`src/rtl/counter_ctrl.sv`:
```
// ============================================================================
// counter_ctrl : bus-side load/readback controller for the counter_x timer,
//                with auto-reload arbitration and latched expiry interrupts.
// Revision     : 1.0 - initial release
// ============================================================================
`default_nettype none

module counter_ctrl #(
  parameter int LOAD_HOLD   = 4,
  parameter int RD_WAIT     = 2,
  parameter int SYNC_STAGES = 2
) (
  input  logic        clk,
  input  logic        reset,
  input  logic [2:0]  bus_addr,
  input  logic [31:0] bus_wdata,
  input  logic        bus_we,
  input  logic        bus_rd,
  output logic [31:0] bus_rdata,
  output logic        bus_rd_valid,
  output logic        bus_ready,
  output logic        counter_we,
  output logic [31:0] counter_val,
  output logic [1:0]  counter_ch,
  input  logic [31:0] counter_out,
  input  logic        counter0_out,
  input  logic        counter1_out,
  input  logic        counter2_out,
  output logic        irq
);

  typedef enum logic [1:0] {
    IDLE = 2'd0,
    LOAD = 2'd1,
    GAP  = 2'd2,
    RSEL = 2'd3
  } state_t;

  state_t                         state_q, state_d;
  logic [2:0][31:0]               reload_q, reload_d;
  logic [2:0]                     ar_q, ar_d, ie_q, ie_d;
  logic [2:0]                     status_q, status_d, pend_q, pend_d;
  logic [2:0][SYNC_STAGES-1:0]    sync_q, sync_d;
  logic [2:0]                     prev_q, prev_d;
  logic [7:0]                     cnt_q, cnt_d;
  logic                           counter_we_q, counter_we_d;
  logic [31:0]                    counter_val_q, counter_val_d;
  logic [1:0]                     counter_ch_q, counter_ch_d;
  logic [31:0]                    bus_rdata_q, bus_rdata_d;
  logic                           bus_rd_valid_q, bus_rd_valid_d;
  logic                           irq_q, irq_d;

  logic       wr_acc, rd_acc;
  logic [1:0] rd_ch, sel;
  logic [2:0] exp_in, rise, req, clr;

  always_comb begin
    state_d        = state_q;
    reload_d       = reload_q;
    ar_d           = ar_q;
    ie_d           = ie_q;
    status_d       = status_q;
    cnt_d          = cnt_q;
    counter_we_d   = 1'b0;
    counter_val_d  = counter_val_q;
    counter_ch_d   = counter_ch_q;
    bus_rdata_d    = bus_rdata_q;
    bus_rd_valid_d = 1'b0;
    irq_d          = |(status_q & ie_q);
    req            = 3'b000;
    clr            = 3'b000;
    sel            = 2'd0;

    wr_acc = bus_we && (state_q == IDLE);
    rd_acc = bus_rd && (state_q == IDLE);
    rd_ch  = bus_addr[1:0] - 2'd1;
    exp_in = {counter2_out, counter1_out, counter0_out};

    for (int n = 0; n < 3; n++) begin
      sync_d[n][0] = exp_in[n];
      for (int s = 1; s < SYNC_STAGES; s++) begin
        sync_d[n][s] = sync_q[n][s-1];
      end
      prev_d[n] = sync_q[n][SYNC_STAGES-1];
      rise[n]   = sync_q[n][SYNC_STAGES-1] & ~prev_q[n];
    end

    if (wr_acc) begin
      case (bus_addr)
        3'd0, 3'd1, 3'd2: begin
          reload_d[bus_addr[1:0]] = bus_wdata;
          req[bus_addr[1:0]]      = 1'b1;
        end
        3'd3: begin
          ar_d = bus_wdata[2:0];
          ie_d = bus_wdata[6:4];
        end
        3'd4:    status_d = status_q & ~bus_wdata[2:0];
        default: ;
      endcase
    end
    // A new expiry edge beats a simultaneous write-1-to-clear.
    status_d = status_d | rise;
    req      = req | (rise & ar_q);

    case (state_q)
      IDLE: begin
        if (rd_acc && (bus_addr >= 3'd5)) begin
          state_d      = RSEL;
          counter_ch_d = rd_ch;
          cnt_d        = 8'(RD_WAIT - 1);
        end else if (|pend_q) begin
          sel           = pend_q[0] ? 2'd0 : (pend_q[1] ? 2'd1 : 2'd2);
          state_d       = LOAD;
          counter_ch_d  = sel;
          counter_val_d = reload_q[sel];
          counter_we_d  = 1'b1;
          cnt_d         = 8'(LOAD_HOLD - 1);
          clr[sel]      = 1'b1;
        end
        if (rd_acc && (bus_addr < 3'd5)) begin
          bus_rd_valid_d = 1'b1;
          case (bus_addr)
            3'd3:    bus_rdata_d = {25'd0, ie_q, 1'b0, ar_q};
            3'd4:    bus_rdata_d = {29'd0, status_q};
            default: bus_rdata_d = reload_q[bus_addr[1:0]];
          endcase
        end
      end
      LOAD: begin
        if (cnt_q == 8'd0) begin
          state_d = GAP;
        end else begin
          counter_we_d = 1'b1;
          cnt_d        = cnt_q - 8'd1;
        end
      end
      GAP: state_d = IDLE;
      RSEL: begin
        if (cnt_q == 8'd0) begin
          bus_rdata_d    = counter_out;
          bus_rd_valid_d = 1'b1;
          state_d        = IDLE;
        end else begin
          cnt_d = cnt_q - 8'd1;
        end
      end
      default: state_d = IDLE;
    endcase

    // Requests arriving in the LOAD-entry cycle survive the clear.
    pend_d = (pend_q & ~clr) | req;
  end

  always_ff @(posedge clk or posedge reset) begin
    if (reset) begin
      state_q        <= IDLE;
      reload_q       <= '0;
      ar_q           <= '0;
      ie_q           <= '0;
      status_q       <= '0;
      pend_q         <= '0;
      sync_q         <= '0;
      prev_q         <= '0;
      cnt_q          <= '0;
      counter_we_q   <= 1'b0;
      counter_val_q  <= '0;
      counter_ch_q   <= '0;
      bus_rdata_q    <= '0;
      bus_rd_valid_q <= 1'b0;
      irq_q          <= 1'b0;
    end else begin
      state_q        <= state_d;
      reload_q       <= reload_d;
      ar_q           <= ar_d;
      ie_q           <= ie_d;
      status_q       <= status_d;
      pend_q         <= pend_d;
      sync_q         <= sync_d;
      prev_q         <= prev_d;
      cnt_q          <= cnt_d;
      counter_we_q   <= counter_we_d;
      counter_val_q  <= counter_val_d;
      counter_ch_q   <= counter_ch_d;
      bus_rdata_q    <= bus_rdata_d;
      bus_rd_valid_q <= bus_rd_valid_d;
      irq_q          <= irq_d;
    end
  end

  assign bus_ready    = (state_q == IDLE);
  assign counter_we   = counter_we_q;
  assign counter_val  = counter_val_q;
  assign counter_ch   = counter_ch_q;
  assign bus_rdata    = bus_rdata_q;
  assign bus_rd_valid = bus_rd_valid_q;
  assign irq          = irq_q;

endmodule

`default_nettype wire

```
`config.mk`:
```
export PLATFORM = ihp-sg13g2
export DESIGN_NAME = counter_ctrl
export DESIGN_NICKNAME = d
export VERILOG_FILES = /design/src/rtl/counter_ctrl.sv
export SDC_FILE = /design/constraint.sdc
export NUM_CORES = 1
export LEC_CHECK = 0
export ABC_CLOCK_PERIOD_IN_PS = 3600
export BUFFER_PORTS_ARGS = -buffer_cell sg13g2_buf_2
export CELL_PAD_IN_SITES_DETAIL_PLACEMENT = 1
export CELL_PAD_IN_SITES_GLOBAL_PLACEMENT = 1
export CORE_AREA = 18 18 332 241
export DETAILED_ROUTE_END_ITERATION = 12
export DIE_AREA = 0 0 350 259
export PLACE_DENSITY_LB_ADDON = 0.1
export SLEW_MARGIN = 40
export SYNTH_ARGS = -nofsm -noshare
export SYNTH_HDL_FRONTEND = slang
export SYNTH_SLANG_ARGS = --single-unit
export TNS_END_PERCENT = 100
```
`constraint.sdc`:
```
create_clock -name clk -period 3.6 [get_ports clk]
set_input_delay 0.36 -clock clk [delete_from_list [all_inputs] [get_ports clk]]
set_output_delay 0.36 -clock clk [all_outputs]
set_load 0.005 [all_outputs]
```
# Word-level counts from Yosys, hierarchy flattened
# Cells that the tools add are included.
dict set report word_totals {
  reg_bits 196
  wordCells 120
  inputBits 74
}
dict set report classes {
  n_bitwise 16
  n_eq_ne 12
  n_lt_le_gt_ge 6
  n_reduce_logical 23
  muxes 42
  addsub 2
}
# cell count
set ops {}
lappend ops {{$mux W32} 5}
lappend ops {{$bmux W32 S2} 2}
lappend ops {{$pmux W32 S2} 2}
lappend ops {{$bwmux W96} 1}
lappend ops {{$demux W32 S2} 1}
lappend ops {{$mux W8} 3}
lappend ops {{$mux W3} 7}
lappend ops {{$mux W2} 8}
lappend ops {{$pmux W8 S2} 1}
lappend ops {{$and A3 B3 Y3} 4}
lappend ops {{$reduce_and A3 Y1} 4}
lappend ops {{$or A3 B3 Y3} 3}
lappend ops {{$reduce_or A3 Y1} 3}
lappend ops {{$logic_not A8 Y1} 1}
lappend ops {{$pmux W2 S4} 1}
lappend ops {{$sub A8 B1 Y8 const B} 1}
lappend ops {{$mux W1} 7}
lappend ops {{$eq A3 B2 Y1 const B} 2}
lappend ops {{$logic_and A1 B1 Y1} 6}
lappend ops {{$lt A2 B3 Y1 const B} 2}
lappend ops {{$ne A2 B2 Y1 const B} 3}
lappend ops {{$not A3 Y3} 2}
lappend ops {{$reduce_and A2 Y1} 3}
lappend ops {{$reduce_bool A2 Y1} 3}
lappend ops {{17 further kinds} 26}

# Depth between registers and ports, before layout
# Gate-level depths: netlist of run 1.
dict set report depth {
  ltp_word 12
  mapped_depth 11
}

# Worst setup path after synthesis of run 1
# OpenSTA, ideal clock, no wires.
dict set report synth_path {
  kind {input -> register}
  from {in bus_addr[1]}
  to {reg bus_rdata_q[10] (netlist: bus_rdata[10])}
  slack_ps 2390
  cell_stages 7
  required_time_ps 3472
  arrival_ps 1082
  path_cell_list {buf_4 > nor2_1 > a221oi_1 > buf_4 > buf_4 > a22oi_1 > o21ai_1}
}
dict set report synth_between {
  elab_chain_cells 5
  elab_cells_between_ends 11
  cone_classes {1 x order compare; 3 x eq/ne; 5 x mux; 2 x reduce/logical}
}
# item line_no
set synth_rtl {}
lappend synth_rtl {{start: declaration} 15} ;# input logic [2:0] bus_addr,
lappend synth_rtl {{$bmux W32 S2} 126} ;# default: bus_rdata_d = reload_q[bus_addr[1:0]];
lappend synth_rtl {{$mux W32 (not written as such)} 126}
lappend synth_rtl {{$pmux W32 S2} 123} ;# case (bus_addr)
lappend synth_rtl {{$mux W32} 121} ;# if (rd_acc && (bus_addr < 3'd5)) begin
lappend synth_rtl {{$pmux W32 S2} 106} ;# case (state_q)
lappend synth_rtl {{end signal: assignment} 185} ;# bus_rdata_q <= bus_rdata_d;
lappend synth_rtl {{end: declaration} 49} ;# logic [31:0] bus_rdata_q, bus_rdata_d;
# Parallel ways exist; a longest one is shown, timed or not. The select of a mux whose other input is x is not followed.
# A chain may end at the register's enable or synchronous reset.

# Final worst setup path of run 1
dict set report layout_path {
  from {in bus_addr[1]}
  to {reg bus_rdata_q[18] (netlist: bus_rdata[18])}
}
# Same word-level chain as after synthesis.

==> results of run 1 <==
-- power breakdown --
group          internal (uW)  switching, uW
Combinational           45.6           92.6
Clock                   1980            809
Sequential              2920           7.85
Total                   4940            909
-- layout make-up --
| class | instances | area share |
|---|---|---|
| Clock inverter | 4 | 0.00106 |
| Sequential cell | 196 | 0.467 |
| Clock buffer | 49 | 0.108 |
| Timing Repair Buffer | 259 | 0.105 |
| Multi-Input combinational cell | 606 | 0.314 |
| Inverter | 18 | 0.00556 |
-- logic make-up after synthesis --
family | share of synthesized area
compound gates | 0.149
buf+inv | 0.0606
flops | 0.562
mux | 0.114
simple gates | 0.114
-- registers in the layout, indices dropped and copies added, names as in the netlist --
name and flops:
bus_rd_valid 1, sync_d 3, counter_val 32, pend_q 3, irq 1, cnt_q 8, reload_q 96, prev_d 3
bus_rdata 32, ie_q 3, ar_q 3, status_q 3, counter_we 1, prev_q 3, counter_ch 2, state_q 2
-- final timing paths --
path	from	end	slack, ns	cells past startpoint
setup / recovery	bus_addr[1]	bus_rdata[18]	1.49	8
hold / removal	counter0_out	sync_d[1]	0.15	1
setup reg to reg	state_q[1]	bus_rdata[21]	1.61	9
hold reg to reg	sync_d[5]	prev_d[2]	0.19	0
max in group asynchronous	reset	counter_val[17]	2.30	6
min in group asynchronous	reset	counter_val[0]	0.52	3
-- through the flow --
step,util,cell area (um^2),setup WS [ns],hold slack [ns],std cells
after floorplan,-,17100,1.34,0.184,895
after global placement,0.267,18300,1.19,0.185,1079
after detailed placement,0.267,18300,1.13,0.185,1079
after CTS,0.299,20600,1.47,0.106,1132
after global routing,0.299,20600,1.23,0.104,1132
final,0.299,20600,1.49,0.155,1132
-- per-layer routing --
layer | vias to the layer above | global-route usage | part of all wire
Metal1 | 3758 | - | -
Metal5 | - | 0 | 0
Metal4 | 0 | 0 | 0.0019
Metal2 | 3480 | 0.143 | 0.48
Metal3 | 18 | 0.125 | 0.52
-- cells in the final DEF, fill, tap and decap left out, types with 2 or more instances in the layout --
| master | synthesis | layout |
|---|---|---|
| a21o_1 | 7 | 7 |
| a21oi_1 | 96 | 96 |
| a221oi_1 | 13 | 13 |
| a22oi_1 | 40 | 40 |
| and2_1 | 2 | 2 |
| buf_1 | 31 | 113 |
| buf_16 | 2 | 49 |
| buf_2 | 12 | 145 |
| dfrbpq_1 | 196 | 196 |
| inv_1 | 16 | 19 |
| inv_2 | 1 | 2 |
| mux2_1 | 107 | 107 |
| nand2_1 | 124 | 124 |
| nand2_2 | 2 | 2 |
| nand2b_1 | 25 | 25 |
| nand3_1 | 3 | 3 |
| nand3b_1 | 3 | 3 |
| nor2_1 | 14 | 14 |
| nor2_2 | 2 | 2 |
| nor2b_1 | 46 | 46 |
| nor3_1 | 2 | 2 |
| nor3_2 | 2 | 2 |
| nor4_1 | 4 | 4 |
| o21ai_1 | 105 | 105 |
| or2_1 | 3 | 3 |
-- critical path, stage by stage --
cell      delay (ns)
buf_2           0.13
buf_1           0.21
nor2_1          0.17
a221oi_1        0.59
buf_1           0.37
buf_1           0.24
a22oi_1         0.09
o21ai_1         0.10
==> results.toml, run 1 <==
[run]
drv_cap = 0

[logic_synthesis]
synth.distinct_cells = 34
synth_ff_type = "dfrbpq_1"
yosysWarningCount = 1
yosysMostFrequentCell = "dfrbpq_1"
synth.area.top_cells = "dfrbpq_1 56%, mux2_1 11%, o21ai_1 5.6%"
synthTopCellsByCount = "196 x dfrbpq_1, 124 x nand2_1, 107 x mux2_1"
synth_area_um2 = 17100
syn_area_per_cell_um2 = 19.1
synth_seq_cells = 196
synthCells = 895
yosys.area.top_type = "dfrbpq_1"
yosysSeqAreaShare = 0.562
synth_top_area_frac = 0.562
syn-num-nets = 969

[floorplan]
pin_count = 144
initial_core_util = 0.249
dieArea_um2 = 90700
die_h_um = 259
rows = 58
core_area_um2 = 68700
nWellTaps = 0
die_x_um = 350

[timing]
fmax_mhz = 475
finalHoldViolations = 0
min_period_ns = 2.11
slew_headroom = 0.725
rsz0062_at_grt = "false"
skew_ns = 0.0137
setup_viol = 0
drv_fanout = 1
tns_ns = 0
worst_pin_slew_ns = 0.690
fin_crit_sh = 0.585
slew_violations = 0

[placed_design]
dp_hpwl_mm = 35.4
gp_congestion = 0.494
io_buffer_count = 143

[power]
ir_drop_mv = 2.91
powerDensity_nw_per_um2 = 285
power.total_uw = 5850
power.leakage_uw = 3.06

[global_route]
overflow = 0
grt_pass1_vias = 8305
antenna_found_initial = 0
grt_pass1_wl_mm = 66.9
grt_max_degree = 17
track_usage = 0.0666

[clocking]
cts_tree = "done"
htree_levels = 5
cts_buffers = 49
post-cts-setup-buffer-count = 0
ctsRootBufferMaster = "buf_16"
clock_latency_ns = 0.30
clkTransAtPathRegs_ns = 0.02
cts_buffer_depth = 3
ctsResizeCount = 0
clock-sinks = 196
hold_buffers = 0

[finish]
multi_input_area_um2 = 6450
nFillCells = 4809
syn2layout_area_growth_pct = 20.3
antennaDiodeCount = 0
nets = 1204
regArea_um2 = 9600
drive_gt1_frac = 0.183

[detailed_routing]
wl_per_cell_um = 40.4
via_count = 7256
drc = 0
wl_metal3_mm = 23.7
wl_metal2_mm = 22.0
initialDrtViolationCount = 234
metal4WireLength_um = 85
drt-pass1-iter-count = 4
finalWirelength_mm = 45.8
avgViaCountPerCell = 6.41
ant_nets = 0

[worst_setup_path]
start_kind = "primary input"
required_ns = 3.76
crit_type = "in2reg"
crit_arrival_ns = 2.26
crit_fanout = 8
worstSetupEndpointType = "register"

[outcome]
status = "complete, but fails checks"
violations = "max-fanout violations"

[worst_hold_path]
hold_class = "in2reg"
Note: power is estimated with default switching activity, not from simulation.
==> run 2, diff against run 1 <==
--- a/config.mk
+++ b/config.mk
@@ -5,7 +5,7 @@
 export SDC_FILE = /design/constraint.sdc
 export NUM_CORES = 1
 export LEC_CHECK = 0
-export ABC_CLOCK_PERIOD_IN_PS = 3600
+export ABC_CLOCK_PERIOD_IN_PS = 2000
 export BUFFER_PORTS_ARGS = -buffer_cell sg13g2_buf_2
 export CELL_PAD_IN_SITES_DETAIL_PLACEMENT = 1
 export CELL_PAD_IN_SITES_GLOBAL_PLACEMENT = 1
==> constraint.sdc (replaced) <==
create_clock -name clk -period 2 [get_ports clk]
set_input_delay 0.2 -clock clk [delete_from_list [all_inputs] [get_ports clk]]
set_output_delay 0.2 -clock clk [all_outputs]
set_load 0.005 [all_outputs]
==> results.toml, run 2 (synthesis results as in run 1) <==
[outcome]
status = "complete, but fails checks"
violations = "max-fanout violations"

[worst_setup_path]
r2r-end = "reload_q[11]"
crit_type = "reg2reg"
slowest_stage = "buf_1"
required_ns = 2.18
worstSetupEndpointType = "register"
cp_cell_sequence = "or2_1 -> inv_8 -> nand2_2 -> nor2_2 -> nand2_1 -> buf_1 -> mux2_1"
rr_startpoint = "state_q[0]"
r2r_cells = 7
start_kind = "register"
crit_fanout = 8
r2r_setup_slack_ns = 0.41
crit_arrival_ns = 1.77
cpPeakStageDelay_ns = 0.29

[worst_hold_path]
worstHoldPathCells = 2
hp-start = "bus_wdata[20]"
min_to = "reload_q[20]"
hold_class = "in2reg"

[timing]
holdWs_ns = 0.114
worst_pin_slew_ns = 0.375
setup_viol = 0
rsz0062_at_grt = "false"
fin_crit_sh = 0.797
slew_violations = 0
slew_headroom = 0.850
finalHoldViolations = 0
min_period_ns = 1.59
skew_ns = 0.00337
fmax_mhz = 628
tns_ns = 0
drv_fanout = 1

[clocking]
clkTransAtPathRegs_ns = 0.02
post-cts-setup-buffer-count = 0
ctsRootBufferMaster = "buf_16"
clock_latency_ns = 0.30
cts_tree = "done"
cts_buffers = 49
clock-sinks = 196
cts_buffer_depth = 3
htree_levels = 5

[detailed_routing]
wl_metal2_mm = 22.0
via_count = 7250
drt-pass1-iter-count = 4
wl_per_cell_um = 38.9
drc = 0
initialDrtViolationCount = 237
avgViaCountPerCell = 6.29
routed.top_layer = "Metal4"
finalWirelength_mm = 44.9
metal4WireLength_um = 92
wl_metal3_mm = 22.8
ant_nets = 0

[floorplan]
nWellTaps = 0
pin_count = 144
core_area_um2 = 68700
die_x_um = 350
die_h_um = 259
rows = 58
initial_core_util = 0.249
dieArea_um2 = 90700

[power]
ir_drop_mv = 6.84
power.total_uw = 10500
switching_share = 0.154
clkPwrFrac = 0.475
power_switching_uw = 1620
p_comb_frac = 0.024
power_frac_seq = 0.501
power.leakage_uw = 3.05
powerDensity_nw_per_um2 = 507
p_int_uw = 8900

[finish]
top_register = "reload_q"
layout_commonest_cell = "dfrbpq_1"
final_core_util = 0.302
drive_gt1_frac = 0.186
antennaDiodeCount = 0
syn2layout_area_growth_pct = 21.5
layout_common_cells = "196 x dfrbpq_1, 151 x buf_2, 124 x nand2_1"
largest_reg_flops = 96
nets = 1225
final_cell_area_um2 = 20800

[placed_design]
dp_hpwl_mm = 35.6
placed_cell_area_um2 = 18500
gp_congestion = 0.490
io_buffer_count = 143

[global_route]
track_usage = 0.0657
grt_pass1_wl_mm = 66.1
grt_max_degree = 17
overflow = 0
antenna_found_initial = 0
grt_pass1_vias = 8353

[run]
drv_cap = 0
[run 2: power by group through the flow]
stage                     logic (uW)  clock network, uW  registers [uW]
after floorplan                 93.0                  0            5310
after global placement           266                  0            5310
after global routing             290               5230            5270
final                            256               4990            5270
after CTS                        268               5070            5270
after detailed placement         264                  0            5310
[run 2: area by class of cell]
cell class	instances	area, um^2
multi-input combinational	606	6450
clock inverter	4	21.8
clock buffer	49	2220
timing repair buffer	280	2360
fill	4796	48000
inverter	18	118
sequential	196	9600
[run 2: routing by layer]
metal   GRT usage  vias to the layer above
Metal5          0                        -
Metal4          0                        0
Metal3      0.121                       15
Metal2      0.144                     3435
Metal1          -                     3800
[run 2: worst max path at each step]
stage                     start            to  slack, ns  cells after the start
floorplan                 reset       ar_q[0]       0.73                      1
global placement     state_q[1]  reload_q[11]       0.33                      7
detailed placement  bus_addr[0]  reload_q[46]       0.30                      7
CTS                  state_q[1]  reload_q[16]       0.34                      7
global route         state_q[1]  reload_q[14]       0.25                      7
finish               state_q[0]  reload_q[11]       0.41                      7
[run 2: timing repair]
item	in CTS	in global routing
hold buffers	3	0
gates resized for setup	0	0
hold endpoints to repair	3	0
[run 2: through the flow]
stage / cells / worst slack, ns
finish: 1153 / 0.407
global route: 1153 / 0.246
CTS: 1153 / 0.344
detailed placement: 1097 / 0.304
global placement: 1097 / 0.329
floorplan: 895 / 0.732
[run 2: worst max-delay path, delay by kind of cell, from the launching register on]
family	cells	cell delay (ns)
and+or+nand+nor	4	0.71
buffers and inverters	2	0.35
DFF	1	0.24
muxes	1	0.18
